File: src/rtl/updown_counter_ctrl.sv
// Round-robin job sequencer for a shared 4-bit up/down counter: loads a
// requester's start value, steps toward its target, then pulses done.
module updown_counter_ctrl (
    input  logic       clk,
    input  logic       rst_n,
    input  logic [1:0] req_i,
    input  logic [3:0] cfg0_start_i,
    input  logic [3:0] cfg0_target_i,
    input  logic [3:0] cfg1_start_i,
    input  logic [3:0] cfg1_target_i,
    input  logic       hold_i,
    input  logic [3:0] cnt_out_i,
    output logic [1:0] gnt_o,
    output logic [1:0] done_o,
    output logic       busy_o,
    output logic       cnt_load_o,
    output logic [3:0] cnt_data_o,
    output logic       cnt_enable_o,
    output logic       cnt_select_o
);

    typedef enum logic [1:0] {
        ST_IDLE = 2'd0,
        ST_LOAD = 2'd1,
        ST_RUN  = 2'd2,
        ST_DONE = 2'd3
    } state_t;

    state_t     state_q;
    logic [1:0] gnt_q;
    logic [1:0] done_q;
    logic       pri_q;
    logic [3:0] start_q;
    logic [3:0] tgt_q;
    logic       dir_q;

    logic       arb_idx_s;
    logic [3:0] arb_start_s;
    logic [3:0] arb_tgt_s;
    logic       gnt_req_s;

    // Arbitration: a lone requester wins outright, a tie goes to pri_q.
    always_comb begin
        arb_idx_s = pri_q;
        case (req_i)
            2'b01:   arb_idx_s = 1'b0;
            2'b10:   arb_idx_s = 1'b1;
            default: arb_idx_s = pri_q;
        endcase
        if (arb_idx_s) begin
            arb_start_s = cfg1_start_i;
            arb_tgt_s   = cfg1_target_i;
        end else begin
            arb_start_s = cfg0_start_i;
            arb_tgt_s   = cfg0_target_i;
        end
        gnt_req_s = |(req_i & gnt_q);
    end

    // Job sequencing FSM with registered grant/done; a withdrawn request aborts.
    always_ff @(posedge clk or negedge rst_n) begin
        if (!rst_n) begin
            state_q <= ST_IDLE;
            gnt_q   <= 2'b00;
            done_q  <= 2'b00;
            pri_q   <= 1'b0;
            start_q <= 4'd0;
            tgt_q   <= 4'd0;
            dir_q   <= 1'b0;
        end else begin
            done_q <= 2'b00;
            case (state_q)
                ST_IDLE: begin
                    if (|req_i) begin
                        gnt_q   <= arb_idx_s ? 2'b10 : 2'b01;
                        start_q <= arb_start_s;
                        tgt_q   <= arb_tgt_s;
                        dir_q   <= (arb_tgt_s >= arb_start_s);
                        state_q <= ST_LOAD;
                    end else begin
                        state_q <= ST_IDLE;
                    end
                end
                ST_LOAD: begin
                    if (!gnt_req_s) begin
                        state_q <= ST_IDLE;
                        gnt_q   <= 2'b00;
                        pri_q   <= ~gnt_q[1];
                    end else begin
                        state_q <= ST_RUN;
                    end
                end
                ST_RUN: begin
                    if (!gnt_req_s) begin
                        state_q <= ST_IDLE;
                        gnt_q   <= 2'b00;
                        pri_q   <= ~gnt_q[1];
                    end else if (cnt_out_i == tgt_q) begin
                        state_q <= ST_DONE;
                        done_q  <= gnt_q;
                    end else begin
                        state_q <= ST_RUN;
                    end
                end
                ST_DONE: begin
                    state_q <= ST_IDLE;
                    gnt_q   <= 2'b00;
                    pri_q   <= ~gnt_q[1];
                end
                default: begin
                    state_q <= ST_IDLE;
                    gnt_q   <= 2'b00;
                end
            endcase
        end
    end

    assign gnt_o        = gnt_q;
    assign done_o       = done_q;
    assign busy_o       = (state_q != ST_IDLE);
    assign cnt_load_o   = (state_q == ST_LOAD);
    assign cnt_enable_o = (state_q == ST_RUN) && !hold_i && (cnt_out_i != tgt_q);
    assign cnt_data_o   = start_q;
    assign cnt_select_o = dir_q;

endmodule

File: config.mk
export PLATFORM = ihp-sg13g2
export DESIGN_NAME = updown_counter_ctrl
export DESIGN_NICKNAME = d
export VERILOG_FILES = /design/src/rtl/updown_counter_ctrl.sv
export SDC_FILE = /design/constraint.sdc
export NUM_CORES = 1
export LEC_CHECK = 0
export BUFFER_PORTS_ARGS = -buffer_cell sg13g2_buf_2
export CAP_MARGIN = 20
export CORE_MARGIN = 22
export CORE_UTILIZATION = 25
export CTS_BUF_LIST = sg13g2_buf_8 sg13g2_buf_16
export DETAILED_ROUTE_END_ITERATION = 16
export PLACE_DENSITY = 0.5
export REMOVE_ABC_BUFFERS = 1
export SLEW_MARGIN = 20
export SYNTH_ARGS = -nofsm -noshare
export SYNTH_HDL_FRONTEND = slang
export SYNTH_SLANG_ARGS = --single-unit
File: constraint.sdc
create_clock -name clk -period 3.3 [get_ports clk]
set_input_delay 0.33 -clock clk [delete_from_list [all_inputs] [get_ports clk]]
set_output_delay 0.33 -clock clk [all_outputs]
set_load 0.005 [all_outputs]
# == Word-level counts from Yosys, hierarchy flattened ==
# Cells that the tools add are included.
# W data, S select, Z words.
# classes
n_lt_le_gt_ge,1
n_eq_ne,9
mux,17
bitwise,2
n_reduce_logical,12
# ops
cell,n
$mux W2,8
$mux W4,2
$pmux W2 S4,1
$eq A2 B2 Y1 const B,3
$pmux W2 S3,1
$reduce_and A2 Y1,3
$reduce_or A2 Y1,3
$eq A2 B1 Y1 const B,2
$eq A4 B4 Y1,1
$ge A4 B4 Y1,1
$ne A2 B2 Y1 const B,2
$ne A4 B4 Y1,1
$pmux W1 S2,2
$reduce_bool A2 Y1,2
$mux W1,3
$and A2 B2 Y2,1
$logic_and A1 B1 Y1,2
$logic_not A2 Y1,1
$logic_not A1 Y1,1
$not A1 Y1,1
# word_totals
reg_bits,16
inputBits,25
out_inout_bits,12
word_cells,48

# == Longest topological paths before layout ==
# Gate-level depths: netlist (run 1).
# depth
word_depth,5
mapped_depth,7
mapped_depth_nobuf,6

# == Worst setup path before layout (run 1) ==
# OpenSTA, ideal clock, no wires.
# synth_path
kind,input-to-reg
startpoint,in req_i[1]
endpoint,reg dir_q (netlist: cnt_select_o)
setup_ps,117
arrival_time_ps,1137
t_required_ps,3183
path_slack_ps,2046
cell_stages,6
n_path_buf,0
path_cell_list,nand2_2 > a21oi_2 > mux2_2 > xor2_1 > nor4_2 > a21o_1
# synth_between
elab_chain_cells,4
elab_cells_between_ends,8
# synth_rtl
element,line,rtl
from (decl),6,"input logic [1:0] req_i,"
$eq A2 B2 Y1 / $eq A2 B1 Y1 (equally long branches),45,case (req_i)
$pmux W1 S2,45,
$mux W4,50,if (arb_idx_s) begin
$ge A4 B4 Y1,78,dir_q <= (arb_tgt_s >= arb_start_s);
to (signal assigned),78,
to (decl),35,logic dir_q;
# Several ways; a longest one is shown, not always the timed one.
# A chain may end at the register's enable or synchronous reset.

# == Final worst setup path (run 1) ==
# layout_path
startpoint,in req_i[0]
endpoint,reg dir_q (netlist: cnt_select_o)
# The elaborated chain is that of the path after synthesis.

==> results.md, run 1 <==
- WL Metal4: 8 um
- Hold buffer count at CTS: 0
- Core Region: 6592 um^2
- Aggregate routed wire length: 3781 um
- First-pass iteration count of the detailed router: 4
- Worst setup endpoint: cnt_select_o
- Slowest stage delay, CP: 0.25 ns
- Initial antenna violation count: 0
- Flop-to-flop setup slack: 1.97 ns
- Largest net degree at the start of global routing: 9
- DPL Wire Length: 3232 um
- Slew headroom: 89.45%
- Vias in the first global route: 911
- Vias per inst: 5.429
- Status: finished clean
- Sw Share: 25.25%
- # rows: 21
- Initial Util: 26.29%
- Yosys top cell area share: 45.24%
- Clock network power share: 19.8%
- Mean Syn Cell Area: 16.66 um^2
- Clock Sinks: 16
- Critical path peak fanout: 8
- Worst slew pin tran: 0.2644 ns
- Top layer in use: Metal5
- Critical Path RT: 3.32 ns
- Crit. End Element: flip-flop
- Routed wl Metal3: 1684 um
- Total setup buffers inserted after CTS: 0
- Hold slack: 0.2904 ns
- Worst setup path class: primary input to flip-flop
- Final setup viols: 0
- Sequential share of power: 50.0%
- # Taps: 0
- Max-Cap Viols: 0
- I/O pins: 37
- Total power: 0.8266 mW
- Internal power component: 0.6177 mW
- Max frequency: 703.4 MHz
- Psw: 0.2087 mW
- Drt wl/cell: 25.72 um
- Tot GR Track Use: 3.428%
- Area leader, netlist: dfrbpq_1
- Top cells by area, synth: dfrbpq_1 (45%), mux2_1 (9.4%), o21ai_1 (6.3%)
- Reg clk slew, reported paths: 0.02 ns
- CP arrival: 1.44 ns
- Root buffer cell: buf_8
- Worst reg-to-reg path cell count: 6
- ANT nets after route: 0
- Critical path origin: req_i[0]
- Routed vias: 798
- Metal2 wire length: 2079 um
- First-pass GRT wire length: 5853 um
- Synthesis-stage register bit count: 16
- Hold Vio Cnt, Final: 0
- Resize count post-CTS: 0
- Delay-heaviest family, CP: compound AO/OA/AOI/OAI gates
- Cell Area, Placed: 2036 um^2
- Worst-case clock buffer depth: 2
- Leakage: 285.8 nW
- Distinct cells, synth: 28
- CP max stage cell: mux2_2
- Post-synthesis instance area: 1733 um^2
- I/O Buffers: 36
- Top FF cell, synth: dfrbpq_1
- DIE HEIGHT: 127.3 um
- FF-to-FF End: cnt_select_o
- Share of synthesized area occupied by flip-flops and latches: 45.24%
- Max-fanout violation count: 0
- Min Tclk post-route: 1.422 ns
- Maximum VDD drop: 574.4 uV
- Post-Place Cells: 142
- R2R Path Start: pri_q
- Final setup TNS: 0 ns
- Synthesis-to-layout area growth: 24.29%
- Final net count: 174
- RSZ-0062 raised after global routing: false
- Fin cells: 147
- Routability cong.: 0.4870
- PwrDens: 383.8 nW/um^2
- Combinational fraction of design power: 30.2%
- Kind of start point of the critical path: primary input
- Design area: 2154 um^2
- CTS tree: built
- Syn Inst Count: 104
- Skew final: 0.0007532 ns
- Buf+Inv Stages, Crit Path: 2
- Hold Path Class: flip-flop to flip-flop
- Die Area: 16,190 um^2
- Htree depth: 2
- DRC: 0
- Num CTS Buffers: 5
- Antenna fix cells: 0
- Final Max Tran Viols: 0
- Clock Latency Late Sink: 0.14 ns
- Die W: 127.3 um
- Share of cells above drive strength 1: 32.65%
- DRT iter0 DRCs: 72
- Total congestion overflow: 0
- Crit path cell chain: buf_2 -> buf_1 -> a21oi_2 -> mux2_2 -> xor2_1 -> nor4_2 -> a21o_1
- WP depth: 7
- Fin crit share: 43.08%
- Synth warn: 1
-- cell usage after synthesis, types with 2 or more instances --
cell	number
nand2b_1	2
a21oi_1	5
mux2_1	9
o21ai_1	12
nor2b_1	2
a22oi_1	4
inv_1	13
nor3_1	2
nand2_1	5
xor2_1	5
a21o_1	2
dfrbpq_1	16
and2_1	5
or2_1	2
a221oi_1	2
nor2_1	6
-- state kept, by name, summed over array words and instances, names as in the netlist --
register / count
cnt_data_o: 4
cnt_select_o: 1
done_o: 2
gnt_o: 2
pri_q: 1
state_q: 2
tgt_q: 4
-- power groups by stage --
stage	sequential, mW	combinational [mW]	clock, mW
global route	0.423	0.280	0.173
detailed placement	0.417	0.256	0
CTS	0.415	0.256	0.166
floorplan	0.408	0.162	0
global placement	0.417	0.253	0
finish	0.413	0.250	0.164
-- stage by stage --
| step | util [%] | setup WS (ns) |
|---|---|---|
| floorplan | - | 2.046 |
| global placement | 30.88 | 1.793 |
| detailed placement | 30.88 | 1.736 |
| CTS | 32.67 | 1.879 |
| global route | 32.67 | 1.789 |
| finish | 32.67 | 1.878 |
-- kinds of logic after synthesis --
logic type | synth area share, %
flip-flops | 45.24
AND/OR/NAND/NOR | 16.44
XOR/XNOR | 4.189
AO/OA/AOI/OAI | 15.39
multiplexers | 10.58
buffers and inverters | 8.168
-- worst min path at each step --
| stage | start | end | cells after the start |
|---|---|---|---|
| after floorplan | cnt_data_o[1] | cnt_data_o[1] | 2 |
| after global placement | cnt_data_o[1] | cnt_data_o[1] | 2 |
| after detailed placement | cnt_data_o[1] | cnt_data_o[1] | 2 |
| after CTS | cnt_data_o[1] | cnt_data_o[1] | 2 |
| after global routing | tgt_q[1] | tgt_q[1] | 2 |
| final | cnt_data_o[1] | cnt_data_o[1] | 2 |
-- tightest hold or removal path, cell delays in order (launching register included) --
cell and delay (ns):
dfrbpq_1 0.17, nand2_1 0.04, o21ai_1 0.04
-- per-layer routing --
metal   vias to the layer above  GRT usage, %
Metal5                        -             0
Metal4                        2             0
Metal3                        4         5.703
Metal2                      340         8.328
Metal1                      452             -
-- layout make-up --
class | instances | area (um^2)
Clock buffer | 5 | 117.9
Multi-Input combinational cell | 72 | 807.4
Timing Repair Buffer | 40 | 355.6
Sequential cell | 16 | 783.8
Inverter | 14 | 88.91
Fill cell | 461 | 4438
-- layout by cell type (no fill, tap or decap) --
cell and instances:
buf_8 5, nand2_2 1, nor3_1 2, nor2_1 6
inv_8 1, a21oi_2 1, a221oi_1 2, buf_2 36
nand3_1 1, nor4_2 1, buf_1 4, nand2_1 5
a21oi_1 5, mux2_1 9, nand3b_1 1, nor2_2 1
mux2_2 1, o21ai_1 12, xor2_1 5, nand2b_1 2
dfrbpq_1 16, or2_1 2, or2_2 1, a22oi_1 4
a21o_1 2, inv_1 13, nor2b_1 2, nor4_1 1
and2_1 5
No activity file was read; power rests on OpenSTA's default activity.
==> run 2: changes to the inputs <==
--- a/config.mk
+++ b/config.mk
@@ -5,13 +5,14 @@
 export SDC_FILE = /design/constraint.sdc
 export NUM_CORES = 1
 export LEC_CHECK = 0
+export ABC_AREA = 1
 export BUFFER_PORTS_ARGS = -buffer_cell sg13g2_buf_2
 export CAP_MARGIN = 20
 export CORE_MARGIN = 22
 export CORE_UTILIZATION = 25
 export CTS_BUF_LIST = sg13g2_buf_8 sg13g2_buf_16
 export DETAILED_ROUTE_END_ITERATION = 16
-export PLACE_DENSITY = 0.5
+export PLACE_DENSITY = 0.49
 export REMOVE_ABC_BUFFERS = 1
 export SLEW_MARGIN = 20
 export SYNTH_ARGS = -nofsm -noshare
==> constraint.sdc (replaced) <==
create_clock -name clk -period 1.4 [get_ports clk]
set_input_delay 0.14 -clock clk [delete_from_list [all_inputs] [get_ports clk]]
set_output_delay 0.14 -clock clk [all_outputs]
set_load 0.005 [all_outputs]
==> results.md, run 2 <==
- Vias per inst: 5.161 (-4.9%)
- Share of cells above drive strength 1: 41.95% (+9.3 points)
- Commonest non-fill, non-tap cell in the layout: buf_2
- DP Worst Slack: 0.2451 ns (-1.491 ns)
- Hold buffer count at CTS: 0 (unchanged)
- Worst setup path class: flip-flop to flip-flop
- Clock Latency Late Sink: 0.14 ns (about the same)
- Kind of start point of the critical path: flip-flop
- Skew final: 0.002961 ns (+0.002208 ns)
- First-pass GRT wire length: 6055 um (+3.5%)
- Mean Syn Cell Area: 14.43 um^2 (-13%)
- Antenna fix cells: 0 (unchanged)
- Synth top cells by count: nand2_2 (22), nand2_1 (19), dfrbpq_1 (16)
- First-pass iteration count of the detailed router: 3 (-1)
- Worst-case clock buffer depth: 2 (unchanged)
- Filler cells: 499 (+8.2%)
- Drt wl/cell: 22.99 um (-11%)
- Tot GR Track Use: 3.370% (-0.058 points)
- Routability cong.: 0.5066 (+4.0%)
- Clock Sinks: 16 (unchanged)
- Post-Place Cells: 169 (+19%)
- Cell with the most instances after synthesis: nand2_2
- Slew headroom: 88.67% (-0.79 points)
- CTS tree: built
- Die W: 130.0 um (+2.1%)
- FF-to-FF End: cnt_select_o
- DRT iter0 DRCs: 26 (-64%)
- Worst reg-to-reg path cell count: 12 (+6)
- # rows: 22 (+4.8%)
- DRC: 0 (unchanged)
- ANT nets after route: 0 (unchanged)
- I/O Buffers: 36 (unchanged)
- Syn Inst Count: 128 (+23%)
- Vias in the first global route: 920 (+0.99%)
- Most frequent cells in the layout: buf_2 (37), nand2_2 (22), nand2_1 (19), dfrbpq_1 (16), nor2_1 (11)
- Htree depth: 2 (unchanged)
- CP arrival: 1.16 ns (-0.28 ns)
- Synthesis-stage register bit count: 16 (unchanged)
- Final setup TNS: 0 ns (unchanged)
- R2R Path Start: pri_q
- DPL Wire Length: 3434 um (+6.2%)
- Final net count: 201 (+16%)
- Hold slack: 0.2374 ns (-0.05307 ns)
- Total congestion overflow: 0 (unchanged)
- RSZ-0062 raised after global routing: false
- Flop-to-flop setup slack: 0.26 ns (-1.71 ns)
- Root buffer cell: buf_8
- GR Layer Usage Metal2: 9.145% (+0.82 points)
- Leakage: 309.3 nW (+8.2%)
- Maximum VDD drop: 3614 uV (+530%)
- Critical Path RT: 1.42 ns (-1.90 ns)
- # Taps: 0 (unchanged)
- Crit. End Element: flip-flop
- PwrDens: 868.1 nW/um^2 (+130%)
- Yosys top cell area share: 42.44% (-2.8 points)
- Min Tclk post-route: 1.140 ns
- Final setup viols: 0 (unchanged)
- GR Layer Usage Metal3: 4.879% (-0.82 points)
- Die Area: 16,890 um^2 (+4.3%)
- Max-fanout violation count: 0 (unchanged)
- Fin cells: 174 (+18%)
- Synthesis-to-layout area growth: 24.36% (about the same)
- Routed vias: 898 (+13%)
- Critical path peak fanout: 7 (-1)
- Resize count post-CTS: 0 (unchanged)
- Critical path origin: pri_q
- Largest net degree at the start of global routing: 9 (unchanged)
- Hold Vio Cnt, Final: 0 (unchanged)
- Final worst slack: 0.2598 ns (-1.618 ns)
- Storage cell area: 783.8 um^2 (unchanged)
- Distinct cells, synth: 21 (-25%)
- Status: finished clean
- Top FF cell, synth: dfrbpq_1
- I/O pins: 37 (unchanged)
- Metal4 usage: 0% (unchanged)
- Worst setup endpoint: cnt_select_o
- Share of synthesized area occupied by flip-flops and latches: 42.44% (-2.8 points)
- Reg clk slew, reported paths: 0.02 ns (about the same)
- Aggregate routed wire length: 4001 um (+5.8%)
- Max-Cap Viols: 0 (unchanged)
- Max frequency: 877.1 MHz
- Total setup buffers inserted after CTS: 0 (unchanged)
- Area leader, netlist: dfrbpq_1
- Grt peak-use layer: Metal2
- Multi-input logic area: 925.3 um^2 (+15%)
- Initial antenna violation count: 0 (unchanged)
- Fin crit share: 81.44%
- Top cells by area, synth: dfrbpq_1 (42%), nand2_2 (13%), nand2_1 (7.5%)
- Final Max Tran Viols: 0 (unchanged)
- Num CTS Buffers: 5 (unchanged)
- Initial Util: 26.00% (-0.29 points)
- DIE HEIGHT: 130.0 um (+2.1%)
- Core Region: 7105 um^2 (+7.8%)
- Post-synthesis instance area: 1847 um^2 (+6.6%)
- Hold Path Class: primary input to async pin
- Synth warn: 1 (unchanged)
- Worst slew pin tran: 0.2842 ns (+0.01975 ns)
-- run 2: layout make-up --
cell class,count,share of cell area [%]
inverter,13,3.318
timing repair buffer,45,17.14
sequential,16,34.12
multi-input combinational,95,40.28
clock buffer,5,5.134
-- run 2: how the worst min path moves through the flow --
| stage | slack [ns] | depth (start not counted) | to |
|---|---|---|---|
| global placement | 0.29 | 2 | pri_q |
| finish | 0.24 | 1 | cnt_data_o[1] |
| detailed placement | 0.29 | 2 | cnt_data_o[1] |
| global route | 0.24 | 1 | cnt_data_o[1] |
| floorplan | 0.24 | 0 | cnt_data_o[0] |
| CTS | 0.24 | 1 | cnt_data_o[2] |
-- run 2: kinds of logic after synthesis --
logic type	Yosys count	synth area share, %
AND/OR/NAND/NOR	75	38.31
buffers and inverters	17	7.466
flip-flops	16	42.44
AO/OA/AOI/OAI	15	7.662
XOR/XNOR	4	3.143
multiplexers	1	0.9823
-- run 2: metrics by stage --
| step | util (%) | power, mW | instance area [um^2] |
|---|---|---|---|
| floorplan | - | 1.366 | 1785 |
| global placement | 30.67 | 1.626 | 2179 |
| detailed placement | 30.67 | 1.633 | 2179 |
| CTS | 32.33 | 2.025 | 2297 |
| global route | 32.33 | 2.128 | 2297 |
| finish | 32.33 | 1.994 | 2297 |
-- run 2: worst max-delay path: stages (launching register included) --
cell      delay, ns
dfrbpq_1       0.19
nand2_1        0.06
nand2_2        0.06
buf_1          0.14
buf_1          0.12
nand3_1        0.08
nand2_1        0.07
inv_1          0.06
nand2_2        0.04
nand2_2        0.04
nor2_2         0.05
nand2_2        0.05
a21oi_2        0.05
-- run 2: per-layer routing --
metal   vias to the layer above  routed length, um
Metal5                        -                  0
Metal2                      379               2306
Metal4                        0                  7
Metal1                      517                  -
Metal3                        2               1687
-- run 2: report_power, final --
group	switching [mW]	internal, mW
logic	0.366	0.295
registers	0.0726	0.876
clock network	0.123	0.262
total	0.561	1.43
